**config.mk**
```make
export PLATFORM = asap7
export DESIGN_NAME = mem_port_arbiter
export DESIGN_NICKNAME = d
export VERILOG_FILES = /design/src/rtl/mem_port_arbiter.sv
export SDC_FILE = /design/constraint.sdc
export NUM_CORES = 1
export LEC_CHECK = 0
export ABC_AREA = 1
export BUFFER_PORTS_ARGS = -buffer_cell BUFx4_ASAP7_75t_R
export CELL_PAD_IN_SITES_DETAIL_PLACEMENT = 2
export CELL_PAD_IN_SITES_GLOBAL_PLACEMENT = 2
export CORE_MARGIN = 1
export CORE_UTILIZATION = 30
export CORNER = WC
export CTS_BUF_LIST = BUFx16f_ASAP7_75t_R
export DETAILED_ROUTE_END_ITERATION = 10
export GPL_TIMING_DRIVEN = 0
export PLACE_DENSITY_LB_ADDON = 0.1
export SLEW_MARGIN = 20
export SYNTH_ARGS = -nofsm -noshare
export SYNTH_HDL_FRONTEND = slang
export SYNTH_SLANG_ARGS = --single-unit
```
**constraint.sdc**
```tcl
# times in ps, capacitances in fF
create_clock -name clk -period 697 [get_ports clk]
set_input_delay 104.55 -clock clk [delete_from_list [all_inputs] [get_ports clk]]
set_output_delay 104.55 -clock clk [all_outputs]
set_load 2 [all_outputs]
```
**src/rtl/mem_port_arbiter.sv**
```systemverilog
// mem_port_arbiter
//   Shares one single-port, fixed-latency memory between the instruction
//   fetch path and the load/store path. Accesses are serialized. Data has
//   priority over fetch, but the fetch is forced through after MAX_WAIT
//   consecutive data wins while it was waiting.
//
// Ports
//   clk, reset           clock, asynchronous active-high reset
//   if_req/if_addr       fetch request (held until if_done)
//   if_done/if_rdata     fetch completion pulse and registered instruction
//   if_stall             if_req & ~if_done
//   d_req/d_we/d_addr/d_wdata/d_wmask   load/store request (held until d_done)
//   d_done/d_rdata       data completion pulse and registered load data
//   d_stall              d_req & ~d_done
//   mem_req/mem_we/mem_addr/mem_wdata/mem_wmask   memory access, registered
//   mem_rdata            read data, valid LATENCY cycles after mem_req
module mem_port_arbiter #(
    parameter int DATA_W   = 32,
    parameter int LATENCY  = 2,
    parameter int MAX_WAIT = 3
) (
    input  logic              clk,
    input  logic              reset,
    input  logic              if_req,
    input  logic [DATA_W-1:0] if_addr,
    output logic              if_done,
    output logic [DATA_W-1:0] if_rdata,
    output logic              if_stall,
    input  logic              d_req,
    input  logic              d_we,
    input  logic [DATA_W-1:0] d_addr,
    input  logic [DATA_W-1:0] d_wdata,
    input  logic [3:0]        d_wmask,
    output logic              d_done,
    output logic [DATA_W-1:0] d_rdata,
    output logic              d_stall,
    output logic              mem_req,
    output logic              mem_we,
    output logic [DATA_W-1:0] mem_addr,
    output logic [DATA_W-1:0] mem_wdata,
    output logic [3:0]        mem_wmask,
    input  logic [DATA_W-1:0] mem_rdata
);
    localparam int CW = (LATENCY < 1) ? 1 : $clog2(LATENCY + 1);
    localparam int WW = (MAX_WAIT < 1) ? 1 : $clog2(MAX_WAIT + 1);

    typedef enum logic [1:0] {IDLE, ACCESS, RESP} state_t;

    state_t            state_q, state_d;
    logic [CW-1:0]     cnt_q, cnt_d;
    logic [WW-1:0]     wait_q, wait_d;
    logic              win_d_q, win_d_d;   // 1: current access belongs to data path
    logic              mem_req_q, mem_req_d;
    logic              mem_we_q, mem_we_d;
    logic [DATA_W-1:0] mem_addr_q, mem_addr_d;
    logic [DATA_W-1:0] mem_wdata_q, mem_wdata_d;
    logic [3:0]        mem_wmask_q, mem_wmask_d;
    logic              if_done_q, if_done_d;
    logic              d_done_q, d_done_d;
    logic [DATA_W-1:0] if_rdata_q, if_rdata_d;
    logic [DATA_W-1:0] d_rdata_q, d_rdata_d;
    logic              grant_data;

    // Data wins unless the fetch has already been passed over MAX_WAIT times.
    assign grant_data = d_req && (!if_req || (wait_q < WW'(MAX_WAIT)));

    always_comb begin
        state_d     = state_q;
        cnt_d       = cnt_q;
        wait_d      = wait_q;
        win_d_d     = win_d_q;
        mem_req_d   = 1'b0;
        mem_we_d    = mem_we_q;
        mem_addr_d  = mem_addr_q;
        mem_wdata_d = mem_wdata_q;
        mem_wmask_d = mem_wmask_q;
        if_done_d   = 1'b0;
        d_done_d    = 1'b0;
        if_rdata_d  = if_rdata_q;
        d_rdata_d   = d_rdata_q;

        case (state_q)
            IDLE: begin
                if (if_req || d_req) begin
                    win_d_d   = grant_data;
                    mem_req_d = 1'b1;
                    cnt_d     = '0;
                    state_d   = ACCESS;
                    if (grant_data) begin
                        // Only a data win over a waiting fetch counts toward starvation.
                        if (if_req) wait_d = wait_q + WW'(1);
                        mem_we_d    = d_we;
                        mem_addr_d  = d_addr;
                        mem_wdata_d = d_wdata;
                        mem_wmask_d = d_we ? d_wmask : 4'b0000;
                    end else begin
                        // Fetches carry no write data; wdata is zeroed.
                        wait_d      = '0;
                        mem_we_d    = 1'b0;
                        mem_addr_d  = if_addr;
                        mem_wdata_d = '0;
                        mem_wmask_d = 4'b0000;
                    end
                end
            end
            ACCESS: begin
                cnt_d = cnt_q + CW'(1);
                if (cnt_q == CW'(LATENCY)) begin
                    state_d = RESP;
                    if (win_d_q) begin
                        d_done_d = 1'b1;
                        if (!mem_we_q) d_rdata_d = mem_rdata;
                    end else begin
                        if_done_d  = 1'b1;
                        if_rdata_d = mem_rdata;
                    end
                end
            end
            RESP: begin
                // Done pulse is visible this cycle; requester drops or replaces
                // its request at this edge, so no arbitration here.
                state_d = IDLE;
            end
            default: state_d = IDLE;
        endcase
    end

    always_ff @(posedge clk or posedge reset) begin
        if (reset) begin
            state_q     <= IDLE;
            cnt_q       <= '0;
            wait_q      <= '0;
            win_d_q     <= 1'b0;
            mem_req_q   <= 1'b0;
            mem_we_q    <= 1'b0;
            mem_addr_q  <= '0;
            mem_wdata_q <= '0;
            mem_wmask_q <= 4'b0000;
            if_done_q   <= 1'b0;
            d_done_q    <= 1'b0;
            if_rdata_q  <= '0;
            d_rdata_q   <= '0;
        end else begin
            state_q     <= state_d;
            cnt_q       <= cnt_d;
            wait_q      <= wait_d;
            win_d_q     <= win_d_d;
            mem_req_q   <= mem_req_d;
            mem_we_q    <= mem_we_d;
            mem_addr_q  <= mem_addr_d;
            mem_wdata_q <= mem_wdata_d;
            mem_wmask_q <= mem_wmask_d;
            if_done_q   <= if_done_d;
            d_done_q    <= d_done_d;
            if_rdata_q  <= if_rdata_d;
            d_rdata_q   <= d_rdata_d;
        end
    end

    assign mem_req   = mem_req_q;
    assign mem_we    = mem_we_q;
    assign mem_addr  = mem_addr_q;
    assign mem_wdata = mem_wdata_q;
    assign mem_wmask = mem_wmask_q;
    assign if_done   = if_done_q;
    assign if_rdata  = if_rdata_q;
    assign d_done    = d_done_q;
    assign d_rdata   = d_rdata_q;
    assign if_stall  = if_req & ~if_done_q;
    assign d_stall   = d_req & ~d_done_q;

endmodule

```
# --- After elaboration in Yosys (flattened, before gate mapping) ---
# Cells that the tools add are included.
word_totals:
  reg_bits: 143
classes:
  add_sub_neg: 2
  order_cmp: 1
  eq_ne: 5
  muxes: 20
  bitwise: 6
  reduce_logical: 12
op_table:
  columns: ["cell", "n"]
  rows:
  - ["$mux W32", 2]
  - ["$mux W2", 5]
  - ["$mux W1", 9]
  - ["$mux W4", 2]
  - ["$pmux W2 S2", 2]
  - ["$ne A2 B2 Y1 const B", 3]
  - ["$reduce_and A2 Y1", 3]
  - ["$reduce_and A3 Y1", 2]
  - ["$add A2 B1 Y2 const B", 2]
  - ["$not A1 Y1", 4]
  - ["$reduce_and A4 Y1", 1]
  - ["$and A1 B1 Y1", 2]
  - ["$eq A2 B1 Y1 const B", 1]
  - ["$eq A2 B2 Y1 const B", 1]
  - ["$logic_not A2 Y1", 1]
  - ["$logic_or A1 B1 Y1", 2]
  - ["$lt A2 B2 Y1 const B", 1]
  - ["$reduce_bool A2 Y1", 1]
  - ["$logic_and A1 B1 Y1", 1]
  - ["$logic_not A1 Y1", 1]

# --- Longest topological paths before layout ---
# Gate-level depths: netlist (run 1).
logic_depth:
  ltp_word: 5
  ltp_mapped: 8
  mapped_depth_nobuf: 6

# --- Worst setup path after synthesis (run 1) ---
# Ideal clock, no wire load.
synth_path:
  kind: "register -> register"
  startpoint: "register state_q[1]"
  endpoint: "register mem_wdata_q[4], in the netlist mem_wdata[4]"
  arrival_ps: 335.2
  t_required_ps: 662.3
  path_slack_ps: 327.1
  stages_incl_launch_ff: 8
  period_less_slack_ps: 369.9
  cell_sequence: "DFFASRHQNx1 -> AND2x2 -> NAND2x1 -> BUFx3 -> BUFx3 -> AND2x2 -> AOI21x1 -> INVx1"
synth_between:
  elab_chain_len: 2
synth_lines:
  columns: ["item", "line_no", "source"]
  rows:
  - ["start: declaration", "49", "state_t state_q, state_d;"]
  - ["start signal: assignment", "144", "state_q <= state_d;"]
  - ["$logic_not A2 Y1", "82", "case (state_q)"]
  - ["$reduce_and A2 Y1 (no source line)", null, null]
  - ["end signal: assignment", "151", "mem_wdata_q <= mem_wdata_d;"]
  - ["end: declaration", "56", "logic [DATA_W-1:0] mem_wdata_q, mem_wdata_d;"]
# Every way passes these cells.
# A chain may end at the register's enable or synchronous reset.

# --- Final worst setup path (run 1) ---
layout_path:
  startpoint: "register mem_we_q, in the netlist mem_we"
  endpoint: "output port mem_we"
layout_lines:
  columns: ["item", "line_no", "source"]
  rows:
  - ["start: declaration", "54", "logic mem_we_q, mem_we_d;"]
  - ["start signal: assignment", "149", "mem_we_q <= mem_we_d;"]
  - ["end: declaration", "38", "output logic mem_we,"]
# No word-level cell between the ends.

==> results of run 1 <==
[worst max-delay path by stage]
stage / cells after the start / to / start / slack (ps)
2_1_floorplan: 1 / cnt_q[0] / reset / 265
3_3_place_gp: 2 / mem_addr[12] / reset / 71
3_5_place_dp: 4 / mem_we / mem_we / 240
4_1_cts: 4 / mem_we / mem_we / 143
5_1_grt: 4 / mem_we / mem_we / 134
6_report: 4 / mem_we / mem_we / 154
[area by class of cell]
type	count	area (um^2)	area share, %
buffer	49	4.374	2.728
clock buffer	17	5.453	3.401
clock inverter	15	0.8165	0.5092
inverter	183	8.121	5.065
multi-input combinational	430	47.75	29.78
sequential	143	54.21	33.81
tap	144	4.199	2.619
tie	143	6.255	3.901
timing repair buffer	277	29.16	18.19
[through the flow]
| step | total power (W) | instances | setup WS (ps) |
|---|---|---|---|
| floorplan | 0.0008028 | 948 | 265.5 |
| global placement | 0.001040 | 1366 | 71.08 |
| detailed placement | 0.001046 | 1369 | 240.1 |
| CTS | 0.001268 | 1401 | 143.3 |
| global route | 0.001307 | 1401 | 134.0 |
| finish | 0.001249 | 1401 | 154.0 |
[Yosys cell counts (2+ instances only)]
master | instances | area share, %
AND2x2 | 115 | 8.8
AO21x1 | 4 | 0.31
AOI21x1 | 133 | 14
BUFx12f | 2 | 0.46
BUFx2 | 26 | 1.7
BUFx3 | 18 | 1.4
BUFx4f | 2 | 0.20
DFFASRHQNx1 | 143 | 47
INVx1 | 181 | 6.9
NAND2x1 | 35 | 2.7
NAND2x2 | 5 | 0.64
NAND3x1 | 64 | 9.0
NOR2x1 | 33 | 2.5
OAI21x1 | 34 | 3.5
[sequential cells by signal (all words and copies together), names as in the netlist]
signal and cells:
cnt_q 2, d_done 1, d_rdata 32, if_done 1, if_rdata 32, mem_addr 32
mem_req 1, mem_wdata 32, mem_we 1, mem_wmask 4, state_q 2, wait_q 2
win_d_q 1
[cell families (layout without fill, tap and decap cells)]
kind of cell | Yosys count | after routing | synth area share, %
AO/OA/AOI/OAI | 173 | 173 | 17.57
XOR/XNOR | 1 | 1 | 0.1402
buffers and inverters | 232 | 541 | 10.86
flip-flops | 143 | 143 | 47.38
other | 1 | 143 | 0.03823
AND/OR/NAND/NOR | 256 | 256 | 24.02
[routing by layer]
metal	wire, um	GRT usage [%]	share of wire [%]
M7	0	0	0
M6	0	0	0
M5	180	3.474	5.8
M4	311	4.057	10
M3	1419	16.07	46
M2	1184	17.78	38
[power groups by stage]
stage	Sequential [W]	Clock, W	Combinational (W)
floorplan	0.000380	0	0.000423
global placement	0.000386	0	0.000654
detailed placement	0.000386	0	0.000660
CTS	0.000383	0.000222	0.000662
global route	0.000389	0.000230	0.000688
finish	0.000382	0.000218	0.000649
==> results.md, run 1 <==
* Status: completed
* Final setup TNS at 0 ps
* Initial Util at 30.19%
* Synth Flop Type: DFFASRHQNx1
* Hold WS at 55.48 ps
* Fmax at 1842 MHz
* CP cell instances: BUFx2, INVx1, BUFx2, BUFx4
* Logic pwr share at 51.9%
* Syn Area/Cell at 0.1420 um^2
* Post-CTS sizing at 0
* GR Util All Layers at 8.380%
* RD Place Congestion at 0.5436
* Initial DRC count at 55
* DRT Wirelength at 3097 um
* Slowest-stage cell, CP: BUFx2
* DRC Markers at 0
* Worst Setup Start Kind: register
* Actual slew at the worst max-slew pin at 116.4 ps
* Crit path required time at 592 ps
* CTS tree: done
* Unrepaired setup endpoints after global routing: false
* Worst-skew pair later-pin latency at 85 ps
* Period utilization at 77.90%
* Vias per inst at 5.914
* Hold Buf Count CTS at 0
* Antenna viol nets, final at 0
* Layout cell share with drive strength beyond 1 at 38.19%
* Syn Std Cell Area at 114.4 um^2
* Pins Over Slew Limit at 0
* Register area share after synthesis at 47.38%
* Inserted Clock Buffers at 17
* Clk network pwr share at 17.5%
* TritonCTS Sinks at 143
* CP endpoint kind: output port
* Cells after Synth at 806
* FF-to-FF setup slack at 280 ps
* Vias in the first global route at 8604
* Worst vdd ir at 2.443 mV
* Total Die Area at 463.5 um^2
* Unique cell type count in the Yosys netlist at 25
* Sw Ratio at 37.56%
* Clock transition at path regs at 17 ps
* First-pass GRT wire length at 4741 um
* Die X at 21.53 um
* # IOs at 275
* Leading cell type in the layout, fill and taps excluded: BUFx4
* Vias at 8286
* GR Overflow Total at 0
* Buffers on Ports at 274
* Crit-path max cell delay at 87 ps
* Reg-to-reg endpoint: mem_wdata[5]
* Core Area at 379.0 um^2
* Synthesized flop and latch total at 143
* Int Pwr at 0.0007782 W
* Nets at 1381
* Share of power burned in registers at 30.6%
* Average wire per standard cell at 2.211 um
* Final setup violation count at 0
* Final hold vios at 0
* Reg-to-Reg Start: state_q[1]
* Cell Area, Placed at 154.1 um^2
* CP Buf/Inv Count at 4
* Max Cap Violations at 0
* Largest net degree at the start of global routing at 43
* Crit Path Max Fanout at 10
* R2R cell count at 7
* Fill count at 2448
* Max_slew headroom at 63.63%
* Post-route cell area at 160.3 um^2
* # diodes at 0
* Site Rows at 72
* Largest delay share family, worst path: buffers and inverters
* CP most frequent cell: BUFx2
* Syn-to-layout area delta at 40.12%
* Max Clock Skew at 8.042 ps
* Ys Warns at 1
* Crit path kind: register to output port
* Lkg Pwr at 1646 nW
* DRT Pass-1 Iters at 4
* Most frequent cells in the layout: BUFx4, INVx1, DFFASRHQNx1, TIEHIx1, AOI21x1
* Setup bufs post-CTS at 0
* Longest Clk Path Bufs at 2
* H-tree depth at 4
* Fin util at 42.31%
* Worst hold-check path type: primary input to asynchronous set/reset pin
* Root Buffer: BUFx16f
* Die Y at 21.53 um
* CP arrival at 438 ps
* FFs w/ async S/R, synth at 100.0%
* DP HPWL at 2408 um
* Final Critical Period at 543.0 ps
* Net Switching at 0.0004691 W
* PwrDens at 7789 mW/mm^2
No activity file was read; power rests on OpenSTA's default activity.
==> run 2, diff against run 1 <==
==> constraint.sdc (replaced) <==
# times in ps, capacitances in fF
create_clock -name clk -period 475 [get_ports clk]
set_input_delay 71.25 -clock clk [delete_from_list [all_inputs] [get_ports clk]]
set_output_delay 71.25 -clock clk [all_outputs]
set_load 2 [all_outputs]
==> run 2 against run 1 <==
  * Non-clock buffer count is the same
  * Worst hold slack lost 33 ps
  * Design area is essentially flat
  * Clock power grew 47%
  * Count of clock-buffer cells in the layout is the same
  * Die area is the same
  * Sequential power grew 47%
  * Clock skew is the same
  * Critical path type unchanged
  * Critical endpoint unchanged
==> results.md, run 2 (synthesis results as in run 1) <==
* Max_slew headroom at 63.63%
* Fmax at 2189 MHz
* Lkg Pwr at 1647 nW
* Reg-to-reg endpoint: mem_wdata[5]
* GR Overflow Total at 0
* Die Y at 21.53 um
* Pins Over Slew Limit at 0
* Average wire per standard cell at 2.210 um
* # diodes at 0
* Inserted Clock Buffers at 17
* PwrDens at 11430 mW/mm^2
* DRT Wirelength at 3096 um
* Final setup violation count at 0
* Core Area at 379.0 um^2
* Worst vdd ir at 3.585 mV
* FF-to-FF setup slack at 58 ps
* Total Die Area at 463.5 um^2
* DRC Markers at 0
* DRT Pass-1 Iters at 4
* Worst setup margin at 18.15 ps
* Syn-to-layout area delta at 40.15%
* Leading cell type in the layout, fill and taps excluded: BUFx4
* Worst setup path start: mem_we
* DP HPWL at 2408 um
* RD Place Congestion at 0.5436
* Initial DRC count at 55
* Root Buffer: BUFx16f
* Status: completed
* Nets at 1381
* Setup bufs post-CTS at 0
* Placed Cells at 1369
* Max Clock Skew at 8.042 ps
* Final Critical Period at 456.9 ps
* First-pass GRT wire length at 4741 um
* CP endpoint kind: output port
* GR Util All Layers at 8.380%
* CP arrival at 386 ps
* Crit Path Max Fanout at 10
* Die X at 21.53 um
* Final hold vios at 0
* TritonCTS Sinks at 143
* Hold Buf Count CTS at 0
* Unrepaired setup endpoints after global routing: false
* Max Cap Violations at 0
* H-tree depth at 4
* # IOs at 275
* Crit path required time at 404 ps
* Pre-CTS setup slack at 51.44 ps
* Worst Setup Start Kind: register
* Antenna viol nets, final at 0
* Vias at 8286
* Vias per inst at 5.914
* Worst-skew pair later-pin latency at 85 ps
* Final cell count without fillers at 1401
* CTS tree: done
* Post-CTS sizing at 2
* Vias in the first global route at 8604
* Period utilization at 96.18%
* Layout cell share with drive strength beyond 1 at 38.27%
* Actual slew at the worst max-slew pin at 116.4 ps
* Reg-to-Reg Start: state_q[1]
* R2R cell count at 7
* Initial Util at 30.19%
* Largest net degree at the start of global routing at 43
* Site Rows at 72
* Buffers on Ports at 274
* Clock transition at path regs at 17 ps
* Crit path kind: register to output port
* Longest Clk Path Bufs at 2
* End point of the critical path: mem_we
* Worst hold-check path type: primary input to asynchronous set/reset pin
* Most frequent cells in the layout: BUFx4, INVx1, DFFASRHQNx1, TIEHIx1, AOI21x1
## run 2: cell count changes in the layout (fill, tap and decap cells not counted)
| cell | previous run | this run |
|---|---|---|
| BUFx2 | 26 | 25 |
| BUFx3 | 18 | 19 |
| INVx1 | 184 | 183 |
| INVx2 | 12 | 13 |
## run 2: metrics by stage
stage                     cell area (um^2)  util, %  hold WS, ps  setup TNS [ps]  power [W]
after global routing                 160.4    42.32        18.40               0   0.001917
after CTS                            160.4    42.32        17.57               0   0.001860
final                                160.4    42.32        22.18               0   0.001833
after detailed placement             154.1    40.65        84.39               0   0.001534
after global placement               152.8    40.32        83.70          -14882   0.001525
after floorplan                      120.7        -        78.26               0   0.001178
## run 2: how the worst min path moves through the flow
stage               slack, ps             to    startpoint
floorplan                  78    if_rdata[0]  mem_rdata[0]
global placement           84   if_rdata[31]  if_rdata[31]
detailed placement         84   if_rdata[29]  if_rdata[29]
CTS                        18   if_rdata[26]         reset
global route               18  mem_wdata[30]         reset
finish                     22  mem_wdata[30]         reset
## run 2: report_power, final
part	switching [W]	total [W]	internal (W)
sequential	0.0000667	0.000560	0.000493
combinational	0.000499	0.000952	0.000452
clock	0.000123	0.000320	0.000196
total	0.000689	0.00183	0.00114
## run 2: critical path, stage by stage (launching register included)
cell         delay [ps]
DFFASRHQNx1          83
BUFx2                52
INVx2                42
BUFx3                62
BUFx4                54
## run 2: layout make-up
cell class              instances  area, um^2
plain buffers                  49       4.389
clock buffers                  17       5.453
clock inverters                15      0.8165
fillers                      2446       218.6
inverters                     183       8.136
multi-input cells             430       47.75
flip-flops and latches        143       54.21
well taps                     144       4.199
tie cells                     143       6.255
repair buffers                277       29.16
## run 2: per-layer routing
layer / wire length [um] / track usage, % / up-vias
M1: - / - / 3170
M2: 1184 / 17.78 / 4528
M3: 1419 / 16.07 / 404
M4: 311 / 4.057 / 180
M5: 180 / 3.474 / 4
M6: 0 / 0 / 0
M7: 0 / 0 / -
==> run 3, diff against run 2 <==
--- a/config.mk
+++ b/config.mk
@@ -10,12 +10,12 @@
 export CELL_PAD_IN_SITES_DETAIL_PLACEMENT = 2
 export CELL_PAD_IN_SITES_GLOBAL_PLACEMENT = 2
 export CORE_MARGIN = 1
-export CORE_UTILIZATION = 30
+export CORE_UTILIZATION = 31
 export CORNER = WC
-export CTS_BUF_LIST = BUFx16f_ASAP7_75t_R
+export CTS_BUF_LIST = BUFx4_ASAP7_75t_R BUFx8_ASAP7_75t_R
 export DETAILED_ROUTE_END_ITERATION = 10
 export GPL_TIMING_DRIVEN = 0
-export PLACE_DENSITY_LB_ADDON = 0.1
+export PLACE_DENSITY = 0.83
 export SLEW_MARGIN = 20
 export SYNTH_ARGS = -nofsm -noshare
 export SYNTH_HDL_FRONTEND = slang
==> run 3 against run 2 <==
  * Routed wire length up 8.5%
  * Sequential share of layout area down 1.1 points
  * Maximum frequency up 2.6%
  * Final cell count up 6.8%
  * Largest cell class unchanged
==> results.md, run 3 (synthesis results as in run 1) <==
* Final hold vios at 0
* Nets at 1480
* Antenna viol nets, final at 0
* Longest Clk Path Bufs at 2
* Site Rows at 70
* Final setup violation count at 0
* Setup bufs post-CTS at 0
* DP HPWL at 2492 um
* CP endpoint kind: register
* Max Cap Violations at 0
* Core Area at 362.3 um^2
* Worst setup margin at 29.92 ps
* DRC Markers at 0
* First-pass GRT wire length at 5198 um
* Vias at 8908
* Final setup TNS at 0 ps
* Initial Util at 31.58%
* Final Critical Period at 445.1 ps
* Worst Setup Start Kind: register
* Clock transition at path regs at 25 ps
* Crit path required time at 560 ps
* GR Util All Layers at 9.246%
* Crit path kind: register to register
* Actual slew at the worst max-slew pin at 118.8 ps
* Vias per inst at 5.955
* RD Place Congestion at 0.5536
* Vias in the first global route at 9193
* Layout cell share with drive strength beyond 1 at 43.07%
* Average wire per standard cell at 2.245 um
* GR Overflow Total at 0
* H-tree depth at 4
* Crit-path max cell delay at 120 ps
* Largest net degree at the start of global routing at 37
* Total power at 0.001803 W
* Die Y at 21.21 um
* Worst vdd ir at 3.120 mV
* CP arrival at 530 ps
* Status: completed
* Inserted Clock Buffers at 17
* TritonCTS Sinks at 143
* DRT Wirelength at 3359 um
* Crit Path Max Fanout at 10
* Buffers on Ports at 274
* CP cell instances: AND2x2, NAND2x1, BUFx3, BUFx3, AOI21x1, AOI21x1, BUFx2
* # IOs at 275
* Worst setup path start: state_q[1]
* Pins Over Slew Limit at 0
* DRT Pass-1 Iters at 3
* Period utilization at 93.70%
* Lkg Pwr at 1691 nW
* Initial DRC count at 107
* Reg-to-Reg Start: state_q[1]
* PwrDens at 10890 mW/mm^2
* Slowest-stage cell, CP: DFFASRHQNx1
* Total Die Area at 449.9 um^2
* Worst hold-check path type: primary input to register
* Die X at 21.21 um
* Max_slew headroom at 62.87%
* Leading cell type in the layout, fill and taps excluded: BUFx4
* Fmax at 2247 MHz
* # diodes at 0
* Hold path start: d_wdata[26]
* Max Clock Skew at 8.219 ps
* Pre-CTS setup slack at 53.21 ps
* Most frequent cells in the layout: BUFx4, INVx1, DFFASRHQNx1, TIEHIx1, AOI21x1
* Syn-to-layout area delta at 44.74%
* Unrepaired setup endpoints after global routing: false
* CTS tree: done
* Worst-skew pair later-pin latency at 117 ps
* Root Buffer: BUFx4
-- run 3: cell type report --
class                   instances  area [um^2]
repair buffers                376        36.39
clock buffers                  25        3.864
clock inverters                 7       0.4374
plain buffers                  49        4.461
multi-input cells             430        47.75
fillers                      2352        196.7
flip-flops and latches        143        54.21
well taps                     140        4.082
tie cells                     143        6.255
inverters                     183        8.165
-- run 3: stage by stage --
step | hold WS (ps) | instance area (um^2) | util [%] | cells
global placement | 83.79 | 152.7 | 42.14 | 1362
CTS | 12.08 | 165.6 | 45.70 | 1496
detailed placement | 84.51 | 154.0 | 42.52 | 1366
floorplan | 78.26 | 120.7 | - | 948
global route | 6.652 | 165.6 | 45.71 | 1496
finish | 19.37 | 165.6 | 45.71 | 1496
-- run 3: worst paths after layout --
path,to,slack (ps),cells past startpoint
max in group asynchronous,d_rdata[11],254,7
worst max-delay path,mem_addr[18],30,7
worst max register to register,mem_addr[18],30,7
worst min register to register,if_rdata[31],84,1
worst min-delay path,mem_wdata[26],19,4
min in group asynchronous,mem_wdata[29],36,4
-- run 3: power breakdown --
part | internal [W] | switching, W | leakage (nW)
Clock | 0.000124 | 0.000103 | 76.6
Sequential | 0.000492 | 0.0000698 | 347
Combinational | 0.000493 | 0.000521 | 1270
Total | 0.00111 | 0.000693 | 1690
-- run 3: repair_timing --
| action | in CTS | in global routing |
|---|---|---|
| resized for setup | 5 | 2 |
| setup endpoints to repair | 1 | 1 |
| hold buffers | 98 | 0 |
| endpoints found under the hold margin | 116 | 0 |
-- run 3: worst max-delay path: cells and delay by family (launching register included) --
| kind | cells | cell delay (ps) |
|---|---|---|
| AOI/OAI and AO/OA | 2 | 52 |
| and+or+nand+nor | 2 | 88 |
| DFF | 1 | 120 |
| buffers and inverters | 3 | 148 |
-- run 3: metal layers --
metal | routed length (um) | GRT usage (%) | up-vias
M7 | 0 | 0 | -
M6 | 0 | 0 | 0
M5 | 121 | 2.590 | 0
M4 | 339 | 4.504 | 140
M3 | 1635 | 18.62 | 473
M2 | 1263 | 19.58 | 4927
M1 | - | - | 3368
